`config.mk`:
```
export PLATFORM = ihp-sg13g2
export DESIGN_NAME = ps2_host_tx
export DESIGN_NICKNAME = d
export VERILOG_FILES = /design/src/rtl/ps2_host_tx.sv
export SDC_FILE = /design/constraint.sdc
export NUM_CORES = 1
export LEC_CHECK = 0
export ABC_AREA = 1
export BUFFER_PORTS_ARGS = -buffer_cell sg13g2_buf_2
export CAP_MARGIN = 20
export CORE_MARGIN = 20
export CORE_UTILIZATION = 31
export CTS_CLUSTER_DIAMETER = 100
export DETAILED_ROUTE_END_ITERATION = 10
export MAX_ROUTING_LAYER = Metal4
export SLEW_MARGIN = 40
export SYNTH_ARGS = -nofsm -noshare
export SYNTH_HDL_FRONTEND = slang
export SYNTH_SLANG_ARGS = --single-unit
```
`constraint.sdc`:
```
create_clock -name clk_in -period 1.87 [get_ports clk_in]
set_input_delay 0.187 -clock clk_in [delete_from_list [all_inputs] [get_ports clk_in]]
set_output_delay 0.187 -clock clk_in [all_outputs]
set_load 0.005 [all_outputs]
```
`src/rtl/ps2_host_tx.sv`:
```
// PS/2 host-to-device transmitter: request-to-send, 11-bit frame, ACK check.
// Optional PS2_TX_RESEND_EN: resend the latched byte up to 2 times on failure.
module ps2_host_tx #(
  parameter int INHIBIT_CYCLES = 12000,
  parameter int START_TIMEOUT  = 1500000,
  parameter int XFER_TIMEOUT   = 200000
) (
  input  logic       clk_in,
  input  logic       rst,
  input  logic       tx_valid,
  input  logic [7:0] tx_data,
  output logic       tx_ready,
  input  logic       ps2_clk_i,
  input  logic       ps2_data_i,
  output logic       ps2_clk_oe,
  output logic       ps2_data_oe,
  output logic       busy,
  output logic       done,
  output logic       ack_ok,
  output logic       err
);

  localparam int MAX_AB = (START_TIMEOUT > XFER_TIMEOUT) ?
                          START_TIMEOUT : XFER_TIMEOUT;
  localparam int MAXP   = (MAX_AB > INHIBIT_CYCLES) ?
                          MAX_AB : INHIBIT_CYCLES;
  localparam int CW     = $clog2(MAXP + 1);

  localparam logic [CW-1:0] INH_LAST = CW'(INHIBIT_CYCLES - 1);
  localparam logic [CW-1:0] STO_LAST = CW'(START_TIMEOUT - 1);
  localparam logic [CW-1:0] XTO_LAST = CW'(XFER_TIMEOUT - 1);

  typedef enum logic [2:0] {
    S_IDLE, S_INHIBIT, S_START, S_WAIT,
    S_SHIFT, S_ACK, S_BUS, S_FAIL
  } state_t;

  state_t state_q, state_d;

  logic          c_r0, c_r1, d_r0, d_r1;
  logic          neg, bus_idle;
  logic [CW-1:0] cnt_q;
  logic          cnt_clr;
  logic          inh_done, start_to, xfer_to;
  logic [7:0]    byte_q;
  logic          parity;
  logic          bit_q;
  logic [3:0]    idx_q;
  logic          ack_q;
  logic          accept;
  logic          can_retry;

  assign neg      = c_r1 & ~c_r0;
  assign bus_idle = c_r1 & d_r1;
  assign inh_done = cnt_q >= INH_LAST;
  assign start_to = cnt_q >= STO_LAST;
  assign xfer_to  = cnt_q >= XTO_LAST;
  assign parity   = ~^byte_q;
  assign accept   = (state_q == S_IDLE) & tx_valid;

`ifdef PS2_TX_RESEND_EN
  logic [1:0] retry_q;
  logic       retry;

  assign can_retry = (retry_q != 2'd2);
  assign retry     = (state_d == S_INHIBIT) &&
                     ((state_q == S_BUS) || (state_q == S_FAIL));

  // retry count, restarted by every newly accepted byte
  always_ff @(posedge clk_in) begin
    if (rst)         retry_q <= 2'd0;
    else if (accept) retry_q <= 2'd0;
    else if (retry)  retry_q <= retry_q + 2'd1;
  end
`else
  assign can_retry = 1'b0;
`endif

  // two-flop synchronisers on both pins, idle-high
  always_ff @(posedge clk_in) begin
    if (rst) begin
      c_r0 <= 1'b1;
      c_r1 <= 1'b1;
      d_r0 <= 1'b1;
      d_r1 <= 1'b1;
    end else begin
      c_r0 <= ps2_clk_i;
      c_r1 <= c_r0;
      d_r0 <= ps2_data_i;
      d_r1 <= d_r0;
    end
  end

  // state register
  always_ff @(posedge clk_in) begin
    if (rst) state_q <= S_IDLE;
    else     state_q <= state_d;
  end

  // next-state logic; timeouts take priority over clock edges
  always_comb begin
    state_d = state_q;
    unique case (state_q)
      S_IDLE:    if (tx_valid) state_d = S_INHIBIT;
      S_INHIBIT: if (inh_done) state_d = S_START;
      S_START:   state_d = S_WAIT;
      S_WAIT: begin
        if (start_to) state_d = S_FAIL;
        else if (neg) state_d = S_SHIFT;
      end
      S_SHIFT: begin
        if (xfer_to) state_d = S_FAIL;
        else if (neg && idx_q == 4'd10) state_d = S_ACK;
      end
      S_ACK: begin
        if (xfer_to) state_d = S_FAIL;
        else         state_d = S_BUS;
      end
      S_BUS: begin
        if (xfer_to) state_d = S_FAIL;
        else if (bus_idle)
          state_d = (!ack_q && can_retry) ? S_INHIBIT : S_IDLE;
      end
      S_FAIL:  state_d = can_retry ? S_INHIBIT : S_IDLE;
      default: state_d = S_IDLE;
    endcase
  end

  // one shared timer restarts on each phase; SHIFT..BUS share one window
  assign cnt_clr = (state_d != state_q) &&
                   (state_d != S_ACK) && (state_d != S_BUS);

  // saturating phase timer
  always_ff @(posedge clk_in) begin
    if (rst)              cnt_q <= '0;
    else if (cnt_clr)     cnt_q <= '0;
    else if (cnt_q != '1) cnt_q <= cnt_q + 1'b1;
  end

  // byte latch, frame bit sequencing and ACK capture
  always_ff @(posedge clk_in) begin
    if (rst) begin
      byte_q <= 8'h00;
      bit_q  <= 1'b1;
      idx_q  <= 4'd0;
      ack_q  <= 1'b0;
    end else begin
      if (accept) byte_q <= tx_data;
      if (state_q == S_WAIT && state_d == S_SHIFT) begin
        bit_q <= byte_q[0];
        idx_q <= 4'd1;
      end
      if (state_q == S_SHIFT && state_d == S_SHIFT && neg) begin
        unique case (1'b1)
          idx_q < 4'd8:  bit_q <= byte_q[idx_q[2:0]];
          idx_q == 4'd8: bit_q <= parity;
          default:       bit_q <= 1'b1;
        endcase
        idx_q <= idx_q + 4'd1;
      end
      if (state_q == S_SHIFT && state_d == S_ACK) ack_q <= ~d_r1;
    end
  end

  // line drive and status outputs decoded from state
  always_comb begin
    ps2_clk_oe  = 1'b0;
    ps2_data_oe = 1'b0;
    done        = 1'b0;
    ack_ok      = 1'b0;
    err         = 1'b0;
    busy        = (state_q != S_IDLE);
    tx_ready    = (state_q == S_IDLE) & ~rst;
    unique case (state_q)
      S_INHIBIT: ps2_clk_oe = 1'b1;
      S_START: begin
        ps2_clk_oe  = 1'b1;
        ps2_data_oe = 1'b1;
      end
      S_WAIT:  ps2_data_oe = 1'b1;
      S_SHIFT: ps2_data_oe = ~bit_q;
      S_BUS: begin
        if (bus_idle && !xfer_to && (ack_q || !can_retry)) begin
          done   = 1'b1;
          ack_ok = ack_q;
          err    = ~ack_q;
        end
      end
      S_FAIL: begin
        if (!can_retry) begin
          done = 1'b1;
          err  = 1'b1;
        end
      end
      default: ;
    endcase
  end

endmodule

```
`ihp-sg13g2_excerpts/config.mk`:
```
# From ihp-sg13g2/config.mk (excerpt)
# A value set with ?= is a default, which the design's own settings replace.
export DONT_USE_CELLS += \
sg13g2_lgcp_1 \
sg13g2_sighold \
sg13g2_slgcp_1 \
sg13g2_dfrbp_2
export IO_PLACER_V ?= Metal2
export IO_PLACER_H ?= Metal3
export MIN_ROUTING_LAYER    ?= Metal2
export MAX_ROUTING_LAYER    ?= Metal5
```
`ihp-sg13g2_excerpts/tech.lef`:
```
# From ihp-sg13g2/lef/sg13g2_tech.lef (excerpt)
LAYER Metal1
  TYPE ROUTING ;
  DIRECTION HORIZONTAL ;
  PITCH 0.42 ;
  WIDTH 0.16 ;
END Metal1
LAYER Metal2
  TYPE ROUTING ;
  DIRECTION VERTICAL ;
  PITCH 0.48 ;
  WIDTH 0.20 ;
END Metal2
LAYER Metal3
  TYPE ROUTING ;
  DIRECTION HORIZONTAL ;
  PITCH 0.42 ;
  WIDTH 0.20 ;
END Metal3
LAYER Metal4
  TYPE ROUTING ;
  DIRECTION VERTICAL ;
  PITCH 0.48 ;
  WIDTH 0.20 ;
END Metal4
LAYER Metal5
  TYPE ROUTING ;
  DIRECTION HORIZONTAL ;
  PITCH 0.42 ;
  WIDTH 0.20 ;
END Metal5
# From ihp-sg13g2/lef/sg13g2_stdcell.lef (excerpt)
SITE CoreSite
  CLASS CORE ;
  SIZE 0.48 BY 3.78 ;
END CoreSite
```
`ihp-sg13g2_excerpts/setRC.tcl`:
```
# From ihp-sg13g2/setRC.tcl (excerpt)
# kohm/um and pF/um, for estimates until the routed wires are extracted.
set_layer_rc -layer Metal2 -resistance 2.53519E-03 -capacitance 1.69121E-04
set_layer_rc -layer Metal3 -resistance 1.54329E-03 -capacitance 1.82832E-04
set_layer_rc -layer Metal4 -resistance 6.31424E-04 -capacitance 1.66454E-04
set_layer_rc -layer Metal5 -resistance 6.84051E-04 -capacitance 8.57431E-05
set_wire_rc -signal -resistance 2.07259E-03 -capacitance 1.73072E-04
set_wire_rc -clock -resistance 2.48603E-03 -capacitance 1.44812E-04
```
`ihp-sg13g2_excerpts/cells.lib`:
```
/* Parts of the Liberty data used for synthesis and timing (excerpt, values as in the source). It
   holds, for a selection of cell families, the type with the most instances after synthesis of the
   first run. Some cells of the worst setup path after layout of the first run are included. Some of
   that path's arcs have their delay table, in full. Further tables are examples, with their first
   few index points only. Other cells, attributes and tables are omitted. */
/* ihp-sg13g2/lib/sg13g2_stdcell_typ_1p20V_25C.lib */
library (sg13g2_stdcell_typ_1p20V_25C) {
  delay_model : table_lookup;
  capacitive_load_unit (1,pf);
  leakage_power_unit : "1pW";
  time_unit : "1ns";
  voltage_unit : "1V";
  nom_temperature : 25;
  nom_voltage : 1.2;
  operating_conditions (sg13g2_stdcell_typ_1p20V_25C) {
    process : 1;
    temperature : 25;
    voltage : 1.2;
  }
  power_lut_template (POWER_7x7ds1) {
    variable_1 : input_transition_time;
    variable_2 : total_output_net_capacitance;
  }
  lu_table_template (TIMING_DELAY_7x7ds1) {
    variable_1 : input_net_transition;
    variable_2 : total_output_net_capacitance;
  }
  power_lut_template (passive_POWER_7x1ds1) {
    variable_1 : input_transition_time;
  }
  cell (sg13g2_dfrbpq_1) {
    area : 48.9888;
    cell_leakage_power : 510.516;
    pin (Q) {
      direction : "output";
      function : "IQ";
      max_capacitance : 0.3;
      timing () {
        related_pin : "CLK";
        timing_sense : non_unate;
        timing_type : rising_edge;
        cell_rise (TIMING_DELAY_7x7ds1) {
          index_1 ("0.0186, 0.0966, 0.174, 0.3294, 0.6408, 1.263, 2.5074");
          index_2 ("0.001, 0.0234, 0.039, 0.0648, 0.108, 0.18, 0.3");
          values ( \
            "0.156312, 0.221556, 0.264872, 0.336742, 0.456284, 0.655461, 0.98727", \
            "0.193883, 0.259702, 0.303134, 0.374646, 0.494267, 0.693571, 1.02603", \
            "0.219552, 0.28525, 0.328671, 0.400172, 0.519756, 0.718981, 1.05283", \
            "0.258003, 0.323679, 0.367198, 0.438686, 0.558207, 0.75734, 1.0894", \
            "0.313349, 0.378983, 0.422406, 0.494019, 0.613563, 0.812697, 1.14462", \
            "0.389671, 0.455303, 0.498808, 0.570266, 0.689911, 0.889149, 1.22102", \
            "0.492522, 0.55849, 0.601935, 0.673454, 0.793027, 0.992345, 1.32417" \
          );
        }
      }
    }
    pin (CLK) {
      direction : "input";
      capacitance : 0.00276968;
      internal_power () {
        rise_power (passive_POWER_7x1ds1) {
          index_1 ("0.0186, 0.0966");
          values ( \
            "0.0110468, 0.0106605" \
          );
        }
      }
    }
    pin (D) {
      direction : "input";
      capacitance : 0.00141962;
    }
    pin (RESET_B) {
      direction : "input";
      capacitance : 0.00508666;
    }
    ff (IQ,IQN) {
      clear : "RESET_B'";
      clocked_on : "CLK";
      next_state : "D";
    }
  }
  cell (sg13g2_inv_1) {
    area : 5.4432;
    cell_leakage_power : 63.0032;
    pin (Y) {
      direction : "output";
      function : "!(A)";
      max_capacitance : 0.3;
    }
    pin (A) {
      direction : "input";
      capacitance : 0.00286745;
    }
  }
  cell (sg13g2_nand2_1) {
    area : 7.2576;
    cell_leakage_power : 81.2456;
    pin (Y) {
      direction : "output";
      function : "!(A*B)";
      max_capacitance : 0.3;
      internal_power () {
        related_pin : "B";
        rise_power (POWER_7x7ds1) {
          index_1 ("0.0186, 0.0966, 0.174");
          index_2 ("0.001, 0.0234");
          values ( \
            "0.00191815, 0.00206323", \
            "0.00176814, 0.00192937", \
            "0.00188254, 0.00186873" \
          );
        }
      }
    }
    pin (A) {
      direction : "input";
      capacitance : 0.00288593;
    }
    pin (B) {
      direction : "input";
      capacitance : 0.00297812;
    }
  }
  cell (sg13g2_nand2_2) {
    area : 10.8864;
    pin (Y) {
      direction : "output";
      function : "!(A*B)";
      max_capacitance : 0.6;
      timing () {
        related_pin : "A";
        timing_sense : negative_unate;
        timing_type : combinational;
        cell_fall (TIMING_DELAY_7x7ds1) {
          index_1 ("0.0186, 0.0966, 0.174, 0.3294, 0.6408, 1.263, 2.5074");
          index_2 ("0.001, 0.0468, 0.078, 0.1296, 0.216, 0.36, 0.6");
          values ( \
            "0.027759, 0.128487, 0.194985, 0.3049, 0.488909, 0.795165, 1.30555", \
            "0.0486642, 0.169885, 0.237191, 0.347275, 0.531201, 0.837848, 1.34838", \
            "0.0604594, 0.205843, 0.277278, 0.388975, 0.572965, 0.879277, 1.39052", \
            "0.0763355, 0.262417, 0.345925, 0.467489, 0.655471, 0.962134, 1.4726", \
            "0.099341, 0.346731, 0.452737, 0.598365, 0.809961, 1.12933, 1.64114", \
            "0.131764, 0.467953, 0.607116, 0.796369, 1.05556, 1.42464, 1.97195", \
            "0.178595, 0.631576, 0.82412, 1.07624, 1.41814, 1.88283, 2.53313" \
          );
        }
      }
    }
    pin (A) {
      direction : "input";
      capacitance : 0.00559162;
    }
    pin (B) {
      direction : "input";
      capacitance : 0.00571313;
    }
  }
  cell (sg13g2_nor3_2) {
    area : 16.3296;
    pin (Y) {
      direction : "output";
      function : "!(A+B+C)";
      max_capacitance : 0.6;
      timing () {
        related_pin : "C";
        timing_sense : negative_unate;
        timing_type : combinational;
        cell_fall (TIMING_DELAY_7x7ds1) {
          index_1 ("0.0186, 0.0966, 0.174, 0.3294, 0.6408, 1.263, 2.5074");
          index_2 ("0.001, 0.0468, 0.078, 0.1296, 0.216, 0.36, 0.6");
          values ( \
            "0.0219158, 0.0750388, 0.109612, 0.166759, 0.262387, 0.421814, 0.687382", \
            "0.0433905, 0.121461, 0.158881, 0.217158, 0.312757, 0.472176, 0.737876", \
            "0.0543906, 0.156197, 0.200116, 0.263631, 0.361862, 0.52141, 0.786924", \
            "0.0677191, 0.208145, 0.264289, 0.341338, 0.451942, 0.617763, 0.884254", \
            "0.0840272, 0.283749, 0.360884, 0.462441, 0.600295, 0.792951, 1.07718", \
            "0.100625, 0.386853, 0.497984, 0.638178, 0.825801, 1.07197, 1.41163", \
            "0.110892, 0.514108, 0.677646, 0.884244, 1.14497, 1.48558, 1.93061" \
          );
        }
      }
    }
    pin (A) {
      direction : "input";
      capacitance : 0.00575969;
    }
    pin (B) {
      direction : "input";
      capacitance : 0.0057518;
    }
    pin (C) {
      direction : "input";
      capacitance : 0.00557185;
    }
  }
}
```
# Cells and area after synthesis of the first run, for the excerpt's cell types
synth_cell_usage:
  columns: ["cell_type", "n", "total_area_um2"]
  rows:
  - ["nand2_1", 54, 391.9]
  - ["inv_1", 44, 239.5]
  - ["dfrbpq_1", 42, 2057.5]
  - ["nor3_2", 22, 359.3]
  - ["nand2_2", 16, 174.2]
  - ["other types (21)", 176, 1712.8]
  - ["total", 354, 4935.2]

# Cell delays on the worst setup path of the routed design of the first run
# With extracted wires. A load is pins plus wire; the timer also models wire resistance, so a delay can differ from the table's value at that load.
layout_launch:
  kind: "flip-flop to flip-flop"
  launch_clock_arrival_ns: 0.2264
layout_path_arcs:
  columns: ["cell_type", "arc", "edge_in_out", "input_wire_delay_ns", "in_slew_ns", "load_cap_pF", "cell_delay_ns"]
  rows:
  - ["dfrbpq_1", "CLK->Q", "rise->rise", 0.0000, 0.0465, 0.0195, 0.2237]
  - ["nand2_2", "B->Y", "rise->fall", 0.0003, 0.0867, 0.0066, 0.0679]
  - ["nor2b_2", "A->Y", "fall->rise", 0.0000, 0.0379, 0.0105, 0.0647]
  - ["nand2_2", "A->Y", "rise->fall", 0.0001, 0.0615, 0.0189, 0.0828]
  - ["nor2b_1", "A->Y", "fall->rise", 0.0002, 0.0716, 0.0075, 0.0917]
  - ["nand2_1", "A->Y", "rise->fall", 0.0000, 0.0850, 0.0033, 0.0609]
  - ["nand2_1", "A->Y", "fall->rise", 0.0000, 0.0428, 0.0038, 0.0381]
  - ["nand2_1", "A->Y", "rise->fall", 0.0000, 0.0321, 0.0034, 0.0445]
  - ["nand2_1", "A->Y", "fall->rise", 0.0000, 0.0334, 0.0054, 0.0401]
  - ["nand2_1", "A->Y", "rise->fall", 0.0001, 0.0373, 0.0033, 0.0457]
  - ["nand2_1", "A->Y", "fall->rise", 0.0000, 0.0339, 0.0073, 0.0461]
  - ["nand2_2", "A->Y", "rise->fall", 0.0001, 0.0509, 0.0219, 0.0858]
  - ["nand2_1", "A->Y", "fall->rise", 0.0006, 0.0878, 0.0034, 0.0502]
  - ["nand2_1", "A->Y", "rise->fall", 0.0000, 0.0377, 0.0120, 0.0842]
  - ["nand2_1", "A->Y", "fall->rise", 0.0002, 0.0828, 0.0118, 0.0796]
  - ["nand2_1", "A->Y", "rise->fall", 0.0001, 0.0667, 0.0041, 0.0588]
  - ["nand2_1", "A->Y", "fall->rise", 0.0000, 0.0431, 0.0067, 0.0473]
  - ["nor2b_2", "A->Y", "rise->fall", 0.0001, 0.0478, 0.0064, 0.0350]
  - ["nor2_2", "B->Y", "fall->rise", 0.0001, 0.0278, 0.0374, 0.1444]
  - ["buf_4", "A->X", "rise->rise", 0.0002, 0.1671, 0.0351, 0.1684]
  - ["nor3_2", "C->Y", "rise->fall", 0.0003, 0.0551, 0.0029, 0.0347]
layout_capture:
  t_arrival_ns: 1.8231
  t_required_ns: 1.9722
  path_slack_ns: 0.1491

==> results of run 1 <==
Yosys cell counts (2+ instances only):
library cell,n,area share [%]
buf_1,5,0.74
xor2_1,5,1.5
o21ai_1,23,4.2
nand2_1,54,7.9
buf_8,2,0.96
nor3_2,22,7.3
nand3_1,16,2.9
inv_1,44,4.9
nand2b_1,9,1.7
nor2b_2,3,0.77
nor2_2,7,1.5
nand4_1,4,0.88
a21oi_1,31,5.7
xnor2_1,15,4.4
dfrbpq_1,42,42
inv_2,4,0.59
nand2_2,16,3.5
nor3_1,8,1.5
nor2_1,34,5.0
nor2b_1,4,0.74
repair_timing:
item | 4_1_cts | 5_1_grt
endpoints found under the setup margin | 0 | 21
setup buffers | 0 | 4
resized for setup | 0 | 7
per-layer routing:
metal	vias up	wire (µm)
Metal5	-	0
Metal4	0	199
Metal3	39	3664
Metal2	1005	4488
Metal1	1297	-
area by class of cell:
class                      count  area, µm²
tie                           42      304.8
clock buffer                   9      130.6
fill                        1017       9555
sequential                    42       2059
multi-input combinational    255       2517
timing repair buffer          37      333.9
clock inverter                 6      32.66
inverter                      49      279.4
sequential cells by signal (all words and copies together) (netlist names):
name and flops:
cnt_q 21, byte_q 8, idx_q 4, state_q 3
ack_q 1, bit_q 1, c_r0 1, c_r1 1
d_r0 1, d_r1 1
cell usage in the layout, fill, tap and decap left out, types with 3 or more instances in the layout:
cell      Yosys  final
nand2_1      54     54
buf_4         0     11
nand2_2      16     16
inv_1        44     50
inv_2         4      4
nor2_2        7      8
nor3_1        8      8
tiehi         1     42
nand4_1       4      4
nor2b_2       3      3
o21ai_1      23     23
nor3_2       22     22
buf_2         0     19
a21oi_1      31     30
nand3_1      16     16
xor2_1        5      5
xnor2_1      15     15
nor2b_1       4      4
nor2_1       34     33
dfrbpq_1     42     41
nand2b_1      9      9
buf_1         5     15
per-stage QoR:
stage               setup slack [ns]  hold WS, ns
floorplan                     0.4273       0.2526
global placement              0.1006       0.2612
detailed placement           0.07232       0.2596
CTS                          0.04655      0.09589
global route                -0.03429      0.07928
finish                        0.1491       0.1128
path summary, 6_finish.rpt:
| check | start | endpoint |
|---|---|---|
| max | cnt_q[3] | cnt_q[2] |
| min | ps2_data_i | d_r0 |
| max reg2reg | cnt_q[3] | cnt_q[2] |
| min reg2reg | d_r0 | d_r1 |
critical path: stages (launching register included):
cell      delay (ns)
dfrbpq_1        0.22
nand2_2         0.07
nor2b_2         0.06
nand2_2         0.08
nor2b_1         0.09
nand2_1         0.06
nand2_1         0.04
nand2_1         0.04
nand2_1         0.04
nand2_1         0.05
nand2_1         0.05
nand2_2         0.09
nand2_1         0.05
nand2_1         0.08
nand2_1         0.08
nand2_1         0.06
nand2_1         0.05
nor2b_2         0.03
nor2_2          0.14
buf_4           0.17
nor3_2          0.03
power breakdown:
group	total, mW	internal (mW)	switching [mW]
registers	1.24	1.23	0.0136
clock network	0.408	0.187	0.221
logic	0.149	0.0606	0.0881
cell families (layout without fill, tap and decap cells):
logic type / count (synthesis) / after routing / share of synthesized area, %
AND/OR/NAND/NOR: 180 / 180 / 34.74
other: 1 / 42 / 0.1471
AO/OA/AOI/OAI: 55 / 55 / 10.18
XOR/XNOR: 20 / 20 / 5.882
flip-flops: 42 / 42 / 41.69
buffers and inverters: 56 / 101 / 7.353
==> results.json, run 1 <==
{
  "max_slew.worst_pin.slew_ns": 0.2550,
  "viasPerCell": 5.320,
  "required_ns": 1.97,
  "start_kind": "flop",
  "clk_pin_slew_ns": 0.05,
  "grt_pass1_vias": 2513,
  "totalPowerFinal_mw": 1.799,
  "drtAntennaViolNets": 0,
  "track_usage_pct": 5.975,
  "rsz0062_at_grt": "true",
  "min_period_over_period_pct": 92.03,
  "peakVddDrop_uv": 6700,
  "tap_cells": 0,
  "stdcell_area_um2": 5657,
  "worst_setup_path_end_kind": "flop",
  "drive_above_1_share_pct": 20.00,
  "grtUsagemetal2_pct": 10.64,
  "cts_buffer_depth": 2,
  "cts_tree": "done",
  "route.vias.total": 2341,
  "drtPass1Iterations": 4,
  "setup_viol": 0,
  "die_w_um": 166.2,
  "port_buffers": 19,
  "crit_fanout": 7,
  "initialDrtViolationCount": 129,
  "postCtsHoldBufs": 0,
  "num-nets-final": 449,
  "avgSynthCellArea_um2": 13.94,
  "ys_warn_count": 1,
  "overflow": 0,
  "finalNonFillerCells": 440,
  "routabilityCongestion": 0.5983,
  "insertion_delay_ns": 0.23,
  "netlist_area_um2": 4935,
  "min_path_type": "in2reg",
  "arrival_ns": 1.82,
  "cap_viol_max_count": 0,
  "drv_slew": 0,
  "start_util_pct": 32.44,
  "drt-wirelength-per-cell_um": 18.98,
  "syn_inst": 354,
  "grt_use_metal3_pct": 6.978,
  "fin_tns_setup_ns": 0,
  "cts.sinks": 42,
  "period_minus_slack_ns": 1.721,
  "die_area_um2": 27610,
  "placed_cell_area_um2": 5432,
  "fin_util_pct": 37.19,
  "core_area_um2": 15210,
  "die_h_um": 166.2,
  "slew_headroom_pct": 89.83,
  "min_path_cells": 2,
  "drv_fanout": 0,
  "busiest_layer": "Metal2",
  "antenna_found_initial": 0,
  "status": "finished, final reports clean",
  "synth-seq-cells": 42,
  "synth.distinct_cells": 26,
  "grt_pass1_wl_um": 14150,
  "ff2ff_setup_slack_ns": 0.15,
  "reg2reg_depth": 20,
  "synthFlopType": "dfrbpq_1",
  "area.growth.synth_to_final_pct": 14.63,
  "ios": 20,
  "fin_skew_ns": 0.006628,
  "ys_seq_area_share_pct": 41.69,
  "max_freq_ghz": 0.5811,
  "grt_util_metal4_pct": 0,
  "p_leak_nw": 607.9,
  "hpwl_um": 6509,
  "p_per_area_nw_per_um2": 318.0,
  "cts_root_buffer": "buf_4",
  "grt_max_degree": 9,
  "rows": 32,
  "cts_buffers": 9,
  "hold_viol": 0,
  "wl_um": 8351,
  "n_antenna_cell": 0,
  "drc": 0,
  "dp.cells": 421,
  "worstSetupPathType": "reg2reg",
  "htree_num_levels": 3
}
Power figures use the tool's default switching activity.
==> run 2, diff against run 1 <==
==> constraint.sdc (replaced) <==
create_clock -name clk_in -period 1.4 [get_ports clk_in]
set_input_delay 0.14 -clock clk_in [delete_from_list [all_inputs] [get_ports clk_in]]
set_output_delay 0.14 -clock clk_in [all_outputs]
set_load 0.005 [all_outputs]
==> run 2 against run 1 <==
Net effect:
- the flow now finishes with violations (setup timing)
- register-to-register slack got worse by 0.36 ns
- total power grew 35%
- routed wire length increased by 12%
- clock power is 36% higher
- core utilization up 5.8 points
- setup slack lost 0.36 ns
- clock skew up 0.00068 ns
- combinational power grew 50%
- sequential power increased by 34%
- die area is the same
- final cell count up 21%
- global-route usage rose by 0.61 points
- critical path type unchanged
- highest routed layer unchanged
==> results.json, run 2 (synthesized netlist as in run 1, its figures left out) <==
{
  "status": "finished with violations",
  "violations": "setup timing",
  "start_kind": "flop",
  "required_ns": 1.50,
  "tap_cells": 0,
  "slowest_stage": "dfrbpq_2",
  "initialDrtViolationCount": 113,
  "die_h_um": 166.2,
  "wl_metal4_um": 312,
  "n_fill_cell": 976,
  "reg2reg_depth": 16,
  "viasPerCell": 5.096,
  "setup_ws_ns": -0.2122,
  "cts_buffers": 9,
  "worstSetupPathType": "reg2reg",
  "route.vias.total": 2706,
  "worstPathCellList": "inv_2, nand2_2, nor4_2, nand2_2, nand2_2, buf_1, nand3_1, nand2_2, nand3_1, buf_4, nor2_2, nand3_1, nand2_2, nor2_2, buf_8, nor3_2",
  "final_common_cell": "buf_1",
  "hold_viol": 0,
  "cts_root_buffer": "buf_4",
  "peakVddDrop_uv": 13290,
  "drtAntennaViolNets": 0,
  "max_freq_ghz": 0.6203,
  "most-common-layout-cells": "97 x buf_1, 48 x inv_1, 42 x tiehi, 37 x nand2_2, 33 x nand2_1",
  "crit_top_cell": "nand2_2",
  "area.growth.synth_to_final_pct": 32.54,
  "cts_buffer_depth": 2,
  "metal2_length_um": 5361,
  "cts.sinks": 42,
  "drv_fanout": 0,
  "grt_pass1_wl_um": 15490,
  "start_util_pct": 32.44,
  "overflow": 0,
  "period_minus_slack_ns": 1.612,
  "core_area_um2": 15210,
  "ff2ff_setup_slack_ns": -0.21,
  "clk_pin_slew_ns": 0.05,
  "cts_tree": "done",
  "cap_viol_max_count": 0,
  "max_slew.worst_pin.slew_ns": 0.2470,
  "drt-wirelength-per-cell_um": 17.65,
  "htree_num_levels": 3,
  "ios": 20,
  "rows": 32,
  "postCtsHoldBufs": 0,
  "drive_above_1_share_pct": 28.06,
  "insertion_delay_ns": 0.23,
  "metal3WireLength_um": 3699,
  "setup_viol": 28,
  "drc": 0,
  "critPathMaxStageDelay_ns": 0.19,
  "wl_um": 9373,
  "drtPass1Iterations": 6,
  "min_to": "d_r0",
  "slew_headroom_pct": 90.15,
  "die_area_um2": 27610,
  "hold_start": "ps2_data_i",
  "top_layer_used": "Metal4",
  "p_per_area_nw_per_um2": 372.5,
  "timing.rr.start": "cnt_q[14]",
  "num-nets-final": 539,
  "min_period_over_period_pct": 115.2,
  "hpwl_um": 7018,
  "grt_max_degree": 9,
  "drv_slew": 0,
  "largest_register_ffs": 21,
  "worst_setup_path_end_kind": "flop",
  "fin_tns_setup_ns": -5.100,
  "largest_register": "cnt_q",
  "routabilityCongestion": 0.6393,
  "crit_fanout": 8,
  "die_w_um": 166.2,
  "fin_skew_ns": 0.007308,
  "whs_ns": 0.06461,
  "rsz0062_at_grt": "true",
  "reg_top3": "cnt_q: 21 flops, byte_q: 8 flops, idx_q: 4 flops",
  "min_path_cells": 2,
  "track_usage_pct": 6.584,
  "antenna_found_initial": 0,
  "fin_util_pct": 43.00,
  "r2r_end": "cnt_q[14]",
  "arrival_ns": 1.72,
  "p_leak_nw": 563.6,
  "n_antenna_cell": 0,
  "min_path_type": "in2reg",
  "port_buffers": 19,
  "grt_pass1_vias": 2807
}
## run 2: changes by cell type in the layout (fill, tap and decap cells not counted), moves of 4 or more
cell      previous run  this run
buf_1               15        97
nand2_1             54        33
nand2_2             16        37
dfrbpq_1            41        28
dfrbpq_2             1        14
buf_2               19        27
nor2_1              33        26
nor2_2               8        15
a21oi_1             30        26
a21oi_2              1         5
nor3_1               8         4
nor3_2              22        26
## run 2: power by group
part	switching, mW	total (mW)	internal (mW)
Combinational	0.127	0.224	0.0978
Clock	0.297	0.555	0.257
Sequential	0.0150	1.66	1.64
Total	0.438	2.44	2.00
## run 2: layout make-up
class | count | area, µm² | area share [%]
clock buffer | 10 | 137.9 | 2.108
inverter | 49 | 283.0 | 4.327
clock inverter | 6 | 32.66 | 0.4993
multi-input combinational | 255 | 2673 | 40.86
timing repair buffer | 127 | 1027 | 15.70
sequential | 42 | 2083 | 31.84
tie | 42 | 304.8 | 4.660
## run 2: worst max-delay path by stage
stage / startpoint / endpoint / slack, ns / cells after the start
6_report: cnt_q[14] / cnt_q[14] / -0.21 / 16
5_1_grt: cnt_q[20] / cnt_q[12] / -0.35 / 14
4_1_cts: cnt_q[15] / cnt_q[12] / -0.16 / 15
3_5_place_dp: cnt_q[13] / idx_q[0] / -0.22 / 18
3_3_place_gp: cnt_q[13] / idx_q[0] / -0.19 / 18
2_1_floorplan: cnt_q[20] / cnt_q[0] / -0.003 / 12
## run 2: critical path, delay by kind of cell, from the launching register on
kind                   cells  cell delay (ns)
DFF                        1             0.19
buffers and inverters      4             0.32
and+or+nand+nor           12             0.97
## run 2: what timing repair did
action                                 CTS  global route
setup buffers                           14            12
setup endpoints to repair               30            32
endpoints found under the hold margin    0             0
pin swaps                               12            13
gates resized for setup                 23            34
## run 2: per-layer routing
| layer | global-route usage, % | vias up |
|---|---|---|
| Metal1 | - | 1477 |
| Metal2 | 12.52 | 1158 |
| Metal3 | 7.015 | 71 |
| Metal4 | 0.08120 | 0 |
| Metal5 | - | - |
## run 2: per-stage QoR
step / setup WS, ns / cells / instance area, µm² / power [mW]
after floorplan: -0.003417 / 395 / 5245 / 1.823
after global placement: -0.1916 / 493 / 6009 / 1.891
after detailed placement: -0.2218 / 493 / 6009 / 1.896
after CTS: -0.1605 / 523 / 6367 / 2.449
after global routing: -0.3508 / 531 / 6541 / 2.526
final: -0.2122 / 531 / 6541 / 2.437
==> run 3, diff against run 2 <==
--- a/config.mk
+++ b/config.mk
@@ -5,7 +5,7 @@
 export SDC_FILE = /design/constraint.sdc
 export NUM_CORES = 1
 export LEC_CHECK = 0
-export ABC_AREA = 1
+export ABC_AREA = 0
 export BUFFER_PORTS_ARGS = -buffer_cell sg13g2_buf_2
 export CAP_MARGIN = 20
 export CORE_MARGIN = 20
==> run 3 against run 2 <==
Net effect:
- the flow still finishes with violations (setup timing)
- combinational power fell by 4%
- flip-flop and latch count stayed put
- routed wire length down 2.4%
- largest cell class unchanged
==> results.json, run 3 <==
{
  "status": "finished with violations",
  "violations": "setup timing",
  "p_per_area_nw_per_um2": 379.9,
  "period_minus_slack_ns": 1.580,
  "fin_util_pct": 44.63,
  "max_slew.worst_pin.slew_ns": 0.2081,
  "synthFlopType": "dfrbpq_1",
  "min_path_cells": 2,
  "ys_warn_count": 1,
  "insertion_delay_ns": 0.23,
  "route.vias.total": 2504,
  "routabilityCongestion": 0.5905,
  "avgSynthCellArea_um2": 15.20,
  "worstSetupPathType": "reg2reg",
  "num-nets-final": 494,
  "wl_um": 9152,
  "rsz0062_at_grt": "true",
  "grt_pass1_wl_um": 15160,
  "final_common_cell": "buf_1",
  "initialDrtViolationCount": 82,
  "core_area_um2": 14290,
  "die_area_um2": 26400,
  "hold_viol": 0,
  "fin_skew_ns": 0.007165,
  "drc": 0,
  "regArea_um2": 2076,
  "drv_slew": 0,
  "start_kind": "flop",
  "cts_root_buffer": "buf_4",
  "arrival_ns": 1.68,
  "htree_num_levels": 3,
  "most-common-layout-cells": "94 x buf_1, 42 x tiehi, 37 x nand2_1, 32 x dfrbpq_1, 30 x buf_2",
  "reg_top3": "cnt_q: 21 flops, byte_q: 8 flops, idx_q: 4 flops",
  "drtPass1Iterations": 4,
  "cap_viol_max_count": 0,
  "min_period_over_period_pct": 112.9,
  "pre_cts_ws_ns": -0.2214,
  "syn_inst": 306,
  "max_freq_ghz": 0.6328,
  "start_util_pct": 32.55,
  "grt_pass1_vias": 2546,
  "placed_cell_area_um2": 5851,
  "cts_buffer_depth": 2,
  "p_leak_nw": 519.4,
  "die_h_um": 162.5,
  "antenna_found_initial": 0,
  "setup_viol": 30,
  "drtAntennaViolNets": 0,
  "grt_max_degree": 9,
  "drv_fanout": 0,
  "rows": 31,
  "worst_setup_path_end_kind": "flop",
  "synthDominantCellAreaShare_pct": 44.25,
  "drive_above_1_share_pct": 20.99,
  "ios": 20,
  "crit_fanout": 6,
  "ys_seq_area_share_pct": 44.25,
  "track_usage_pct": 6.874,
  "cts_buffers": 9,
  "viasPerCell": 5.152,
  "clk_pin_slew_ns": 0.05,
  "setup_ws_ns": -0.1803,
  "n_fill_cell": 892,
  "die_w_um": 162.5,
  "reg2reg_depth": 14,
  "largest_register_ffs": 21,
  "netlist_area_um2": 4650,
  "largest_register": "cnt_q",
  "cts.sinks": 42,
  "min_path_type": "in2reg",
  "hpwl_um": 7013,
  "cts_tree": "done",
  "n_antenna_cell": 0,
  "port_buffers": 19,
  "multiInputGateArea_um2": 2551,
  "synth-seq-cells": 42,
  "yosys-top-cells-count": "42 x dfrbpq_1, 39 x nor2_1, 38 x nand2_1",
  "peakVddDrop_uv": 6402,
  "overflow": 0,
  "drt-wirelength-per-cell_um": 18.83,
  "synth.distinct_cells": 33,
  "required_ns": 1.50,
  "slew_headroom_pct": 91.70,
  "stdcell_area_um2": 6376,
  "area.growth.synth_to_final_pct": 37.10,
  "synth_top_cell_by_area": "dfrbpq_1",
  "yosysMostFrequentCell": "dfrbpq_1",
  "tap_cells": 0,
  "yosys-top-cells-area": "dfrbpq_1 44%, nor2_1 6.1%, a21oi_1 6.0%"
}
==> run 3: cell count changes after synthesis, sizes merged, moves of 5 or more <==
cell / previous run / this run
or2: 0 / 5
xor2: 5 / 11
nand2: 70 / 40
and2: 0 / 9
o21ai: 23 / 14
nor3: 30 / 13
inv: 49 / 11
==> run 3: cells by family (layout without fill, tap and decap cells) <==
logic type | count (synthesis) | after routing | share of synthesized area [%]
AND/OR/NAND/NOR | 162 | 162 | 31.10
other | 1 | 42 | 0.1561
flip-flops | 42 | 42 | 44.25
buffers and inverters | 22 | 161 | 4.253
XOR/XNOR | 23 | 23 | 7.179
multiplexers | 4 | 4 | 2.419
AO/OA/AOI/OAI | 52 | 52 | 10.65
==> run 3: area by class of cell <==
cell class | instances | share of cell area [%]
Inverter | 11 | 0.9391
Multi-Input combinational cell | 241 | 40.01
Clock inverter | 6 | 0.5122
Tie cell | 42 | 4.781
Sequential cell | 42 | 32.56
Timing Repair Buffer | 134 | 19.04
Clock buffer | 10 | 2.163
==> run 3: critical path, cell delays in order, from the launching register on <==
cell,delay [ns]
dfrbpq_2,0.20
buf_1,0.07
buf_2,0.09
nand3_1,0.11
buf_1,0.09
nor3_1,0.09
o21ai_1,0.08
nand4_1,0.06
buf_4,0.10
a21o_1,0.10
mux2_1,0.09
a22oi_1,0.08
buf_8,0.12
buf_1,0.08
nor3_2,0.08
==> run 3: what timing repair did <==
item,CTS,global route
setup endpoints to repair,29,31
hold buffers,0,0
pin swaps,27,25
gates resized for setup,27,21
setup buffers,11,5
==> run 3: path summary, 6_finish.rpt <==
path / startpoint / end / slack (ns)
max: cnt_q[13] / cnt_q[15] / -0.18
min: rst / state_q[1] / 0.08
max reg2reg: cnt_q[13] / cnt_q[15] / -0.18
min reg2reg: d_r0 / d_r1 / 0.29
==> run 3: through the flow <==
step	hold slack (ns)	power (mW)	cells	setup TNS, ns
floorplan	0.2433	1.780	347	-2.037
global placement	0.2706	1.852	455	-4.133
detailed placement	0.2796	1.856	455	-5.257
CTS	0.06421	2.431	482	-4.225
global route	0.05440	2.515	486	-6.961
finish	0.07917	2.422	486	-4.427
==> run 3: per-layer routing <==
metal | up-vias | global-route usage [%] | wire length, µm
Metal5 | - | - | 0
Metal4 | 0 | 0 | 256
Metal1 | 1408 | - | -
Metal3 | 53 | 7.586 | 3867
Metal2 | 1043 | 12.82 | 5029
==> run 3: report_power, final <==
part	switching, mW	internal [mW]
clock network	0.299	0.258
registers	0.0139	1.63
logic	0.105	0.111
total	0.418	2.00
